File: config.mk
export PLATFORM = ihp-sg13g2
export DESIGN_NAME = ascii_dec_to_hex_core
export DESIGN_NICKNAME = d
export VERILOG_FILES = /design/src/rtl/ascii_dec_to_hex_core.sv
export SDC_FILE = /design/constraint.sdc
export NUM_CORES = 1
export LEC_CHECK = 0
export BUFFER_PORTS_ARGS = -buffer_cell sg13g2_buf_1
export CAP_MARGIN = 0
export CORE_MARGIN = 35
export CORE_UTILIZATION = 45
export CTS_BUF_LIST = sg13g2_buf_4
export CTS_CLUSTER_SIZE = 4
export DETAILED_ROUTE_END_ITERATION = 16
export PLACE_DENSITY_LB_ADDON = 0.08
export SLEW_MARGIN = 20
export SYNTH_ARGS = -nofsm -noshare
export SYNTH_HDL_FRONTEND = slang
export SYNTH_SLANG_ARGS = --single-unit
File: constraint.sdc
create_clock -name clk -period 3.7 [get_ports clk]
set_input_delay 0.74 -clock clk [delete_from_list [all_inputs] [get_ports clk]]
set_output_delay 0.74 -clock clk [all_outputs]
set_load 0.03 [all_outputs]
File: src/rtl/ascii_dec_to_hex_core.sv
// ascii_dec_to_hex_core
// Accumulates one ASCII decimal number (delimited by last_i) into a binary
// value, then emits it as uppercase ASCII hex with leading zeros suppressed.
// Invalid characters and overflow are tracked sticky and reported per number.
module ascii_dec_to_hex_core #(
  parameter int BIN_WIDTH  = 32,
  parameter int HEX_DIGITS = BIN_WIDTH / 4
) (
  input  logic       clk,
  input  logic       rst_n,
  input  logic [7:0] ascii_i,
  input  logic       valid_i,
  input  logic       last_i,
  output logic       ready_o,
  output logic [7:0] hex_o,
  output logic       hex_valid_o,
  output logic       hex_last_o,
  input  logic       hex_ready_i,
  output logic       done_o,
  output logic       err_o,
  output logic       ovf_o
);

  // Never walk past the nibbles the accumulator actually has.
  localparam int NIB_N = (HEX_DIGITS < BIN_WIDTH / 4) ? HEX_DIGITS : BIN_WIDTH / 4;
  localparam int PTR_W = (NIB_N > 1) ? $clog2(NIB_N) : 1;
  localparam int EXT_W = BIN_WIDTH + 4;

  typedef enum logic [1:0] {
    S_ACCUM,
    S_PREP,
    S_EMIT
  } state_t;

  state_t                 r_state;
  state_t                 w_state_next;
  logic [BIN_WIDTH-1:0]   r_acc;
  logic [PTR_W-1:0]       r_ptr;
  logic                   r_err;
  logic                   r_ovf;
  logic                   r_err_o;
  logic                   r_ovf_o;
  logic                   r_done;

  logic                   w_ready;
  logic                   w_hex_valid;
  logic                   w_accept;
  logic                   w_xfer;
  logic                   w_ptr_zero;
  logic                   w_final;
  logic                   w_is_digit;
  logic [EXT_W-1:0]       w_cand;
  logic                   w_cand_ovf;
  logic [PTR_W-1:0]       w_msb_idx;
  logic [3:0]             w_nib;
  logic [7:0]             w_hex_char;

  assign w_ptr_zero = (r_ptr == '0);
  assign w_accept   = valid_i && w_ready;
  assign w_xfer     = w_hex_valid && hex_ready_i;
  assign w_final    = w_xfer && w_ptr_zero;

  // Decimal step: acc*10 + digit at 4 extra bits so any overflow lands in the top nibble.
  assign w_is_digit = (ascii_i >= 8'h30) && (ascii_i <= 8'h39);
  assign w_cand     = ({4'd0, r_acc} * EXT_W'(10)) + EXT_W'(ascii_i[3:0]);
  assign w_cand_ovf = |w_cand[EXT_W-1 -: 4];

  // Index of the most significant nonzero nibble; 0 when the value is 0.
  always_comb begin
    w_msb_idx = '0;
    for (int i = 0; i < NIB_N; i++) begin
      if (r_acc[i*4 +: 4] != 4'd0) w_msb_idx = PTR_W'(i);
    end
  end

  // Nibble currently addressed by the emit pointer.
  always_comb begin
    w_nib = 4'd0;
    for (int i = 0; i < NIB_N; i++) begin
      if (r_ptr == PTR_W'(i)) w_nib = r_acc[i*4 +: 4];
    end
  end

  // Nibble to ASCII: 0-9 -> '0'-'9', 10-15 -> 'A'-'F'.
  assign w_hex_char = (w_nib < 4'd10) ? (8'h30 + {4'd0, w_nib}) : (8'h37 + {4'd0, w_nib});

  // State register.
  always_ff @(posedge clk or negedge rst_n) begin
    // NOTE: sequential state uses non-blocking assignment so every register
    // samples pre-edge values regardless of block evaluation order.
    if (!rst_n) r_state <= S_ACCUM;
    else        r_state <= w_state_next;
  end

  // Next-state and state-decoded handshake outputs.
  always_comb begin
    // NOTE: every output of this block gets a default first; a path that
    // leaves one unassigned would infer a latch.
    w_state_next = r_state;
    w_ready      = 1'b0;
    w_hex_valid  = 1'b0;
    unique case (r_state)
      S_ACCUM: begin
        w_ready = 1'b1;
        if (valid_i && last_i) w_state_next = S_PREP;
      end
      S_PREP:  w_state_next = S_EMIT;
      S_EMIT: begin
        w_hex_valid = 1'b1;
        if (hex_ready_i && w_ptr_zero) w_state_next = S_ACCUM;
      end
      default: w_state_next = S_ACCUM;
    endcase
  end

  // Accumulator, sticky flags, emit pointer and reported status.
  always_ff @(posedge clk or negedge rst_n) begin
    if (!rst_n) begin
      r_acc   <= '0;
      r_ptr   <= '0;
      r_err   <= 1'b0;
      r_ovf   <= 1'b0;
      r_err_o <= 1'b0;
      r_ovf_o <= 1'b0;
      r_done  <= 1'b0;
    end else begin
      r_done <= w_final;
      if (w_accept) begin
        if (w_is_digit) begin
          // Once overflowed, the value stays saturated for the rest of the number.
          if (r_ovf || w_cand_ovf) begin
            r_acc <= '1;
            r_ovf <= 1'b1;
          end else begin
            r_acc <= w_cand[BIN_WIDTH-1:0];
          end
        end else begin
          r_err <= 1'b1;
        end
      end
      if (r_state == S_PREP) begin
        r_ptr   <= w_msb_idx;
        r_err_o <= r_err;
        r_ovf_o <= r_ovf;
      end
      if (w_xfer) begin
        if (w_ptr_zero) begin
          r_acc <= '0;
          r_err <= 1'b0;
          r_ovf <= 1'b0;
        end else begin
          r_ptr <= r_ptr - PTR_W'(1);
        end
      end
    end
  end

  // Character outputs are decoded from held registers, so they cannot move while stalled.
  assign ready_o     = w_ready;
  assign hex_valid_o = w_hex_valid;
  assign hex_o       = w_hex_valid ? w_hex_char : 8'h00;
  assign hex_last_o  = w_hex_valid && w_ptr_zero;
  assign done_o      = r_done;
  assign err_o       = r_err_o;
  assign ovf_o       = r_ovf_o;

endmodule

==> impl_metrics.env, run 1 <==
export IMPL_r2r_start="r_acc[5]"
export IMPL_seqPwrFrac_pct=23.1
export IMPL_grt_util_all_layers_pct=6.62
export IMPL_area_growth_pct=-1.74
export IMPL_slew_viol_final=0
export IMPL_vias=7402
export IMPL_start_kind="flip-flop"
export IMPL_skew_ps=7.44
export IMPL_intPower_mw=2.36
export IMPL_first_global_vias=7307
export IMPL_syn_avg_cell_area_um2=12.1
export IMPL_total_leakage_power_nw=955
export IMPL_die_area_mm2=0.0567
export IMPL_r2r_slack_ps=430
export IMPL_hold_violations=0
export IMPL_dr_pass1_iters=5
export IMPL_whs_path_depth=2
export IMPL_path_clk_slew_ps=50
export IMPL_ir_drop_v=0.00799
export IMPL_yosysWarnings=1
export IMPL_avgViaCountPerCell=6.80
export IMPL_die_h_um=238
export IMPL_reg2regPathDepth=16
export IMPL_tap_cells=0
export IMPL_wl_metal3_um=14500
export IMPL_root_buffer="buf_4"
export IMPL_comb_power_share_pct=72.6
export IMPL_drv_cap=0
export IMPL_placedCellCount=1074
export IMPL_cts_htree_levels=3
export IMPL_p_sw_share_pct=50.2
export IMPL_rsz0062_at_grt="false"
export IMPL_tns_ps=0
export IMPL_end_kind="flip-flop"
export IMPL_layout_drive_gt1_share_pct=3.21
export IMPL_worstPathArrival_ps=3360
export IMPL_grt_start_max_net_pins=9
export IMPL_period_minus_slack_ps=3270
export IMPL_drt_iter0_drc=435
export IMPL_syn_num_nets=1063
export IMPL_wirelength_metal2_um=13600
export IMPL_grt_overflow_total=0
export IMPL_place_gp_congestion=0.517
export IMPL_fin_cells=1089
export IMPL_path_max_fanout=8
export IMPL_die_w_um=238
export IMPL_postCtsSetupBuffers=0
export IMPL_critical_path_required_ps=3790
export IMPL_setup_violations=0
export IMPL_outcome="finished, final reports clean"
export IMPL_yosysSeqAreaShare_pct=16.2
export IMPL_synthDistinctLibCells=39
export IMPL_switching_power_mw=2.39
export IMPL_cts_tree="done"
export IMPL_holdPathEnd="r_err"
export IMPL_cts_resized=0
export IMPL_wire_per_inst_um=26.8
export IMPL_cts_num_sinks=42
export IMPL_rows=43
export IMPL_clk_path_buf_depth=2
export IMPL_finalHoldWorstSlack_ps=287
export IMPL_routed_wl_um=29200
export IMPL_period_share_pct=88.4
export IMPL_worst_r2r_endpoint="r_acc[18]"
export IMPL_worst_slew_pin_slew_ps=450
export IMPL_io_pins=27
export IMPL_power_frac_clock_pct=4.3
export IMPL_hold_start="r_err"
export IMPL_syn_area_mm2=0.0127
export IMPL_port_buffers=25
export IMPL_synthCells=1050
export IMPL_worstSkewPairLatency_ps=230
export IMPL_clock_fmax_ghz=0.306
export IMPL_hp_class="flip-flop to flip-flop"
export IMPL_ys_ff_latch=42
export IMPL_design_area_mm2=0.0125
export IMPL_hold_buffers=0
export IMPL_nNetsFinal=1098
export IMPL_antenna_cells=0
export IMPL_wl_metal4_um=1030
export IMPL_initial_core_util_pct=46.6
export IMPL_coreArea_mm2=0.0273
export IMPL_hpwl_um=23800
export IMPL_slew_headroom_pct=82.1
export IMPL_p_per_area_mw_per_mm2=380
export IMPL_drv_fanout=0
export IMPL_worstSetupPathType="flip-flop to flip-flop"
export IMPL_antenna_found_initial=0
export IMPL_grt_pass1_wl_um=46000
export IMPL_place_area_mm2=0.0123
export IMPL_detail_route_antenna_nets=0
export IMPL_cts_made_buffers=9
export IMPL_route_detailed_drc=0
through the flow:
stage | worst slack [ps] | power [mW] | utilization (%)
after floorplan | 757 | 3.95 | -
after global placement | 417 | 4.55 | 45.2
after detailed placement | 276 | 4.51 | 45.2
after CTS | 441 | 4.74 | 45.8
after global routing | 41.9 | 5.16 | 45.8
final | 429 | 4.75 | 45.8
worst max-delay path, cell delays in order (launching register included):
cell	delay (ps)
dfrbpq_1	280
buf_1	190
buf_1	150
xor2_1	190
a21o_1	170
nand2_1	90
a221oi_1	190
buf_1	220
a21o_1	210
xor2_1	100
nor4_1	230
nand4_1	280
nor4_2	240
a21oi_2	190
buf_2	140
buf_1	130
a221oi_1	140
cell usage in the layout, fill, tap and decap left out, drive strengths merged, types with 21 or more instances in the layout:
cell type / count
xnor2: 64
a221oi: 47
a21oi: 97
o21ai: 109
a22oi: 23
nor2b: 25
a21o: 29
xor2: 33
nand2b: 54
or2: 27
or3: 21
buf: 149
and2: 21
nand2: 86
nor3: 33
dfrbpq: 42
nor2: 75
nand3: 41
inv: 44
synthesized netlist by cell type:
library cell	n	share of area (%)
o21ai_1	109	7.8
a21oi_1	94	6.7
nand2_1	84	4.8
nor2_1	74	4.2
xnor2_1	64	7.3
buf_1	57	3.3
nand2b_1	51	3.6
a221oi_1	47	5.4
dfrbpq_1	42	16
nand3_1	41	2.9
inv_1	38	1.6
nor3_1	33	2.4
xor2_1	33	3.8
a21o_1	28	2.8
or2_1	27	1.9
a22oi_1	23	2.0
nor2b_1	22	1.6
and2_1	21	1.5
buf_2	21	1.5
or3_1	21	2.1
buf_8	20	3.7
mux2_1	17	2.4
buf_4	15	1.7
nor4_1	12	1.0
nand4_1	10	0.86
and3_1	7	0.70
mux4_1	6	1.8
nor4_2	5	0.86
or4_1	5	0.57
a21oi_2	3	0.34
and4_1	3	0.34
buf_16	3	1.1
nand2b_2	3	0.34
nand3b_1	3	0.30
nor2b_2	3	0.30
nand2_2	2	0.17
a21o_2	1	0.11
nor2_2	1	0.086
tielo	1	0.057
kinds of logic after synthesis:
family          share of synthesized area [%]
mux                                      4.22
xor+xnor                                 11.1
compound gates                           25.1
flops                                    16.2
other cells                            0.0570
simple gates                             30.6
buf+inv                                  12.9
state kept, by name (all words and copies together), names as in the netlist:
register	flops
done_o	1
r_ptr	3
r_state	2
r_ovf	1
r_err	1
ovf_o	1
r_acc	32
err_o	1
power by group through the flow:
stage	Clock (mW)	Combinational, mW	Sequential (mW)
2_1_floorplan	0	3.01	0.938
3_3_place_gp	0	3.44	1.11
3_5_place_dp	0	3.40	1.11
4_1_cts	0.210	3.43	1.10
5_1_grt	0.226	3.80	1.13
6_report	0.205	3.45	1.10
area by class of cell:
class,instances,area [µm²]
clock buffers,9,131
clock inverters,6,32.7
fillers,1782,14800
inverters,38,207
multi-input cells,853,9020
flip-flops and latches,42,2060
tie cells,1,7.26
repair buffers,140,1050
metal layers:
metal	track usage (%)	share of wire, %
Metal3	11.9	50
Metal2	14.8	47
Metal4	0	3.5
Metal5	0	0.11
worst max path at each step:
stage	from	to	slack [ps]	depth (start not counted)
2_1_floorplan	ascii_i[2]	r_acc[26]	760	16
3_3_place_gp	ascii_i[2]	r_acc[16]	420	14
3_5_place_dp	ascii_i[2]	r_acc[18]	280	14
4_1_cts	r_acc[5]	r_acc[18]	440	16
5_1_grt	r_acc[5]	r_acc[20]	40	16
6_report	r_acc[5]	r_acc[18]	430	16
(Power assumes the default switching activity.)
==> run 2: changes to the inputs <==
--- a/config.mk
+++ b/config.mk
@@ -7,8 +7,10 @@
 export LEC_CHECK = 0
 export BUFFER_PORTS_ARGS = -buffer_cell sg13g2_buf_1
 export CAP_MARGIN = 0
+export CELL_PAD_IN_SITES_DETAIL_PLACEMENT = 0
+export CELL_PAD_IN_SITES_GLOBAL_PLACEMENT = 2
 export CORE_MARGIN = 35
-export CORE_UTILIZATION = 45
+export CORE_UTILIZATION = 41
 export CTS_BUF_LIST = sg13g2_buf_4
 export CTS_CLUSTER_SIZE = 4
 export DETAILED_ROUTE_END_ITERATION = 16
==> impl_metrics.env, run 2 (same netlist as run 1, synthesis figures left out) <==
export IMPL_outcome="finished, final reports clean"
export IMPL_grt_util_all_layers_pct=6.77
export IMPL_cts_num_sinks=42
export IMPL_detail_route_antenna_nets=0
export IMPL_coreArea_mm2=0.0299
export IMPL_drv_cap=0
export IMPL_cts_htree_levels=3
export IMPL_drt_iter0_drc=517
export IMPL_grt_pass1_wl_um=49600
export IMPL_top_register="r_acc"
export IMPL_dr_pass1_iters=4
export IMPL_grt_overflow_total=0
export IMPL_grt_start_max_net_pins=9
export IMPL_rsz0062_at_grt="false"
export IMPL_end_kind="flip-flop"
export IMPL_rows=45
export IMPL_antenna_cells=0
export IMPL_io_pins=27
export IMPL_hpwl_um=26500
export IMPL_worst_slew_pin_slew_ps=406
export IMPL_cts_tree="done"
export IMPL_period_minus_slack_ps=3330
export IMPL_antenna_found_initial=0
export IMPL_placedCellCount=1076
export IMPL_path_clk_slew_ps=50
export IMPL_place_gp_congestion=0.502
export IMPL_cts_resized=0
export IMPL_routed_wl_um=32000
export IMPL_vias=7521
export IMPL_die_area_mm2=0.0606
export IMPL_path_max_fanout=8
export IMPL_setup_violations=0
export IMPL_hp_class="flip-flop to flip-flop"
export IMPL_start_kind="flip-flop"
export IMPL_port_buffers=25
export IMPL_critical_path_required_ps=3800
export IMPL_hold_violations=0
export IMPL_tap_cells=0
export IMPL_avgViaCountPerCell=6.89
export IMPL_die_w_um=246
export IMPL_area_growth_pct=-1.78
export IMPL_wire_per_inst_um=29.3
export IMPL_slew_viol_final=0
export IMPL_hold_buffers=0
export IMPL_clock_fmax_ghz=0.301
export IMPL_postCtsSetupBuffers=0
export IMPL_final_cell_mix="137 x buf_1, 109 x o21ai_1, 94 x a21oi_1"
export IMPL_route_detailed_drc=0
export IMPL_cts_made_buffers=9
export IMPL_worstSkewPairLatency_ps=240
export IMPL_initial_core_util_pct=42.6
export IMPL_total_leakage_power_nw=1110
export IMPL_drv_fanout=0
export IMPL_slew_headroom_pct=83.8
export IMPL_p_per_area_mw_per_mm2=386
export IMPL_die_h_um=246
export IMPL_clk_path_buf_depth=2
export IMPL_layout_drive_gt1_share_pct=2.93
export IMPL_first_global_vias=7541
export IMPL_worstSetupPathType="flip-flop to flip-flop"
export IMPL_tns_ps=0
export IMPL_worstPathArrival_ps=3420
export IMPL_skew_ps=8.74
export IMPL_ir_drop_v=0.00666
export IMPL_largest_register_ff_count=32
export IMPL_nNetsFinal=1100
export IMPL_fin_cells=1091
export IMPL_mostFrequentLayoutCell="buf_1"
export IMPL_period_share_pct=89.9
export IMPL_root_buffer="buf_4"
export IMPL_reg_largest_list="r_acc: 32 flops, r_ptr: 3 flops, r_state: 2 flops"
run 2: changes by cell type in the layout (fill, tap and decap cells not counted), sizes merged:
cell,before,now
buf,149,151
run 2: worst max-delay path, stage by stage (launching register included):
cell,delay (ps)
dfrbpq_1,290
buf_1,200
buf_1,210
a21oi_1,120
a221oi_1,280
nand3_1,150
a21oi_1,190
a21o_2,130
a221oi_1,170
o21ai_1,160
xnor2_1,180
nand4_1,270
nor4_2,270
a21oi_2,210
buf_1,190
a221oi_1,150
run 2: per-layer routing:
layer	vias to the layer above	track usage, %	wire length (µm)
Metal1	3789	-	-
Metal2	3547	15.5	15700
Metal3	181	11.9	15200
Metal4	4	0.0559	1030
Metal5	-	0	31
run 2: worst paths after layout:
path | to | from | cells after the start | slack (ps)
hold reg to reg | r_err | r_err | 2 | 300
setup reg to reg | r_acc[30] | r_acc[13] | 15 | 370
setup / recovery | r_acc[30] | r_acc[13] | 15 | 370
min in group asynchronous | r_acc[6] | rst_n | 1 | 820
hold / removal | r_err | r_err | 2 | 300
max in group asynchronous | r_acc[22] | rst_n | 4 | 2100
run 2: stage by stage:
| step | utilization (%) | hold WS, ps | instance area (µm²) | setup WS, ps | total power, mW |
|---|---|---|---|---|---|
| CTS | 41.8 | 299 | 12500 | 406 | 4.81 |
| global route | 41.8 | 318 | 12500 | 90.0 | 5.24 |
| detailed placement | 41.3 | 285 | 12300 | 329 | 4.57 |
| global placement | 41.3 | 280 | 12300 | 416 | 4.56 |
| finish | 41.8 | 298 | 12500 | 374 | 4.83 |
| floorplan | - | 261 | 12700 | 757 | 3.95 |
run 2: layout make-up:
| type | instances | area (µm²) |
|---|---|---|
| clock buffer | 9 | 131 |
| inverter | 38 | 207 |
| clock inverter | 6 | 32.7 |
| fill | 2028 | 17400 |
| multi-input combinational | 853 | 9020 |
| timing repair buffer | 142 | 1040 |
| sequential | 42 | 2060 |
| tie | 1 | 7.26 |
run 2: power breakdown:
part / switching (mW) / internal, mW
Combinational: 2.12 / 1.39
Clock: 0.122 / 0.0946
Sequential: 0.220 / 0.879
Total: 2.46 / 2.36
==> run 3: changes to the inputs <==
--- a/config.mk
+++ b/config.mk
@@ -9,8 +9,9 @@
 export CAP_MARGIN = 0
 export CELL_PAD_IN_SITES_DETAIL_PLACEMENT = 0
 export CELL_PAD_IN_SITES_GLOBAL_PLACEMENT = 2
+export CORE_ASPECT_RATIO = 1.75
 export CORE_MARGIN = 35
-export CORE_UTILIZATION = 41
+export CORE_UTILIZATION = 37
 export CTS_BUF_LIST = sg13g2_buf_4
 export CTS_CLUSTER_SIZE = 4
 export DETAILED_ROUTE_END_ITERATION = 16
==> constraint.sdc (replaced) <==
create_clock -name clk -period 2.7 [get_ports clk]
set_input_delay 0.54 -clock clk [delete_from_list [all_inputs] [get_ports clk]]
set_output_delay 0.54 -clock clk [all_outputs]
set_load 0.03 [all_outputs]
==> impl_metrics.env, run 3 (same netlist as run 1, synthesis figures left out) <==
export IMPL_outcome="finished, final reports clean"
export IMPL_tap_cells=0
export IMPL_io_pins=27
export IMPL_antenna_cells=0
export IMPL_avgViaCountPerCell=6.30
export IMPL_hold_violations=0
export IMPL_worstSetupPathType="flip-flop to flip-flop"
export IMPL_nNetsFinal=1289
export IMPL_clock_fmax_ghz=0.381
export IMPL_place_ws_ps=-64.6
export IMPL_area_growth_pct=14.0
export IMPL_cts_tree="done"
export IMPL_top_register="r_acc"
export IMPL_post_route_util_pct=42.9
export IMPL_rsz0062_at_grt="true"
export IMPL_cts_made_buffers=9
export IMPL_routed_wl_um=35400
export IMPL_grt_pass1_wl_um=53400
export IMPL_largest_register_ff_count=32
export IMPL_vias=8062
export IMPL_place_gp_congestion=0.478
export IMPL_detail_route_antenna_nets=0
export IMPL_hp_class="flip-flop to flip-flop"
export IMPL_wire_per_inst_um=27.6
export IMPL_grt_util_all_layers_pct=6.93
export IMPL_reg_largest_list="r_acc: 32 flops, r_ptr: 3 flops, r_state: 2 flops"
export IMPL_skew_ps=6.49
export IMPL_rows=64
export IMPL_cts_num_sinks=42
export IMPL_layout_drive_gt1_share_pct=9.84
export IMPL_slew_headroom_pct=88.4
export IMPL_root_buffer="buf_4"
export IMPL_route_detailed_drc=0
export IMPL_grt_overflow_total=0
export IMPL_grt_start_max_net_pins=9
export IMPL_hold_buffers=0
export IMPL_total_leakage_power_nw=1240
export IMPL_die_area_mm2=0.0663
export IMPL_drt_iter0_drc=435
export IMPL_drv_cap=0
export IMPL_setup_slack_ps=76.0
export IMPL_dr_pass1_iters=5
export IMPL_port_buffers=25
export IMPL_tns_ps=0
export IMPL_worstSkewPairLatency_ps=230
export IMPL_die_h_um=315
export IMPL_initial_core_util_pct=37.7
export IMPL_period_minus_slack_ps=2620
export IMPL_worst_slew_pin_slew_ps=291
export IMPL_coreArea_mm2=0.0338
export IMPL_path_clk_slew_ps=50
export IMPL_path_max_fanout=8
export IMPL_start_kind="flip-flop"
export IMPL_period_share_pct=97.2
export IMPL_first_global_vias=7646
export IMPL_hpwl_um=29900
export IMPL_p_per_area_mw_per_mm2=521
export IMPL_clk_path_buf_depth=2
export IMPL_antenna_found_initial=0
export IMPL_drv_fanout=0
export IMPL_end_kind="flip-flop"
export IMPL_setup_violations=0
export IMPL_critical_path_required_ps=2790
export IMPL_final_cell_mix="266 x buf_1, 109 x o21ai_1, 90 x a21oi_1"
export IMPL_mostFrequentLayoutCell="buf_1"
export IMPL_cts_htree_levels=3
export IMPL_die_w_um=210
export IMPL_slew_viol_final=0
export IMPL_ir_drop_v=0.0170
export IMPL_worstPathArrival_ps=2720
export IMPL_power_total_mw=7.57
[run 3: cell types whose count changed in the layout (fill, tap and decap cells not counted), sizes merged]
| cell | previous run | this run |
|---|---|---|
| buf | 151 | 340 |
[run 3: final timing paths]
path                       depth (start not counted)   endpoint  slack [ps]     start
max                                               19  r_acc[10]          80  r_acc[4]
min reg2reg                                        2      r_err         290     r_err
max in group asynchronous                          3  r_acc[22]        1470     rst_n
max reg2reg                                       19  r_acc[10]          80  r_acc[4]
min                                                2      r_err         290     r_err
min in group asynchronous                          1      err_o         670     rst_n
[run 3: critical path, stage by stage (launching register included)]
cell and delay, ps:
dfrbpq_2 210, buf_8 90, nand2b_2 130, buf_8 90, or2_1 150, and3_1 100
a221oi_1 180, buf_4 160, a221oi_1 80, buf_4 120, o21ai_1 120, xnor2_1 120
buf_2 120, nand4_1 90, buf_2 110, nor4_2 170, a21oi_2 100, buf_8 110
buf_16 80, a221oi_1 130
[run 3: stage by stage]
stage	hold slack (ps)	area (µm²)	instances
3_5_place_dp	280	13800	1232
2_1_floorplan	261	12700	1050
3_3_place_gp	272	13800	1232
4_1_cts	293	14000	1252
6_report	289	14500	1280
5_1_grt	303	14500	1280
[run 3: final cells by class]
type | instances | area, µm²
inverter | 38 | 209
clock inverter | 6 | 32.7
clock buffer | 9 | 131
tie | 1 | 7.26
fill | 2314 | 19300
timing repair buffer | 331 | 2920
sequential | 42 | 2090
multi-input combinational | 853 | 9120
[run 3: where the power goes]
group          internal [mW]  total (mW)  switching, mW
Combinational           2.52        5.74           3.23
Sequential              1.23        1.54          0.311
Clock                  0.129       0.284          0.154
[run 3: what timing repair did]
item | CTS | global route
resized for setup | 8 | 47
setup endpoints to repair | 22 | 33
setup buffers | 5 | 29
pin swaps | 5 | 28
hold endpoints to repair | 0 | 0
[run 3: routing by layer]
layer	global-route usage, %	share of wire [%]	vias up	routed length (µm)
Metal1	-	-	4172	-
Metal2	21.0	63	3686	22300
Metal3	8.05	33	204	11700
Metal4	0.191	4.1	0	1440
Metal5	0	0	-	0
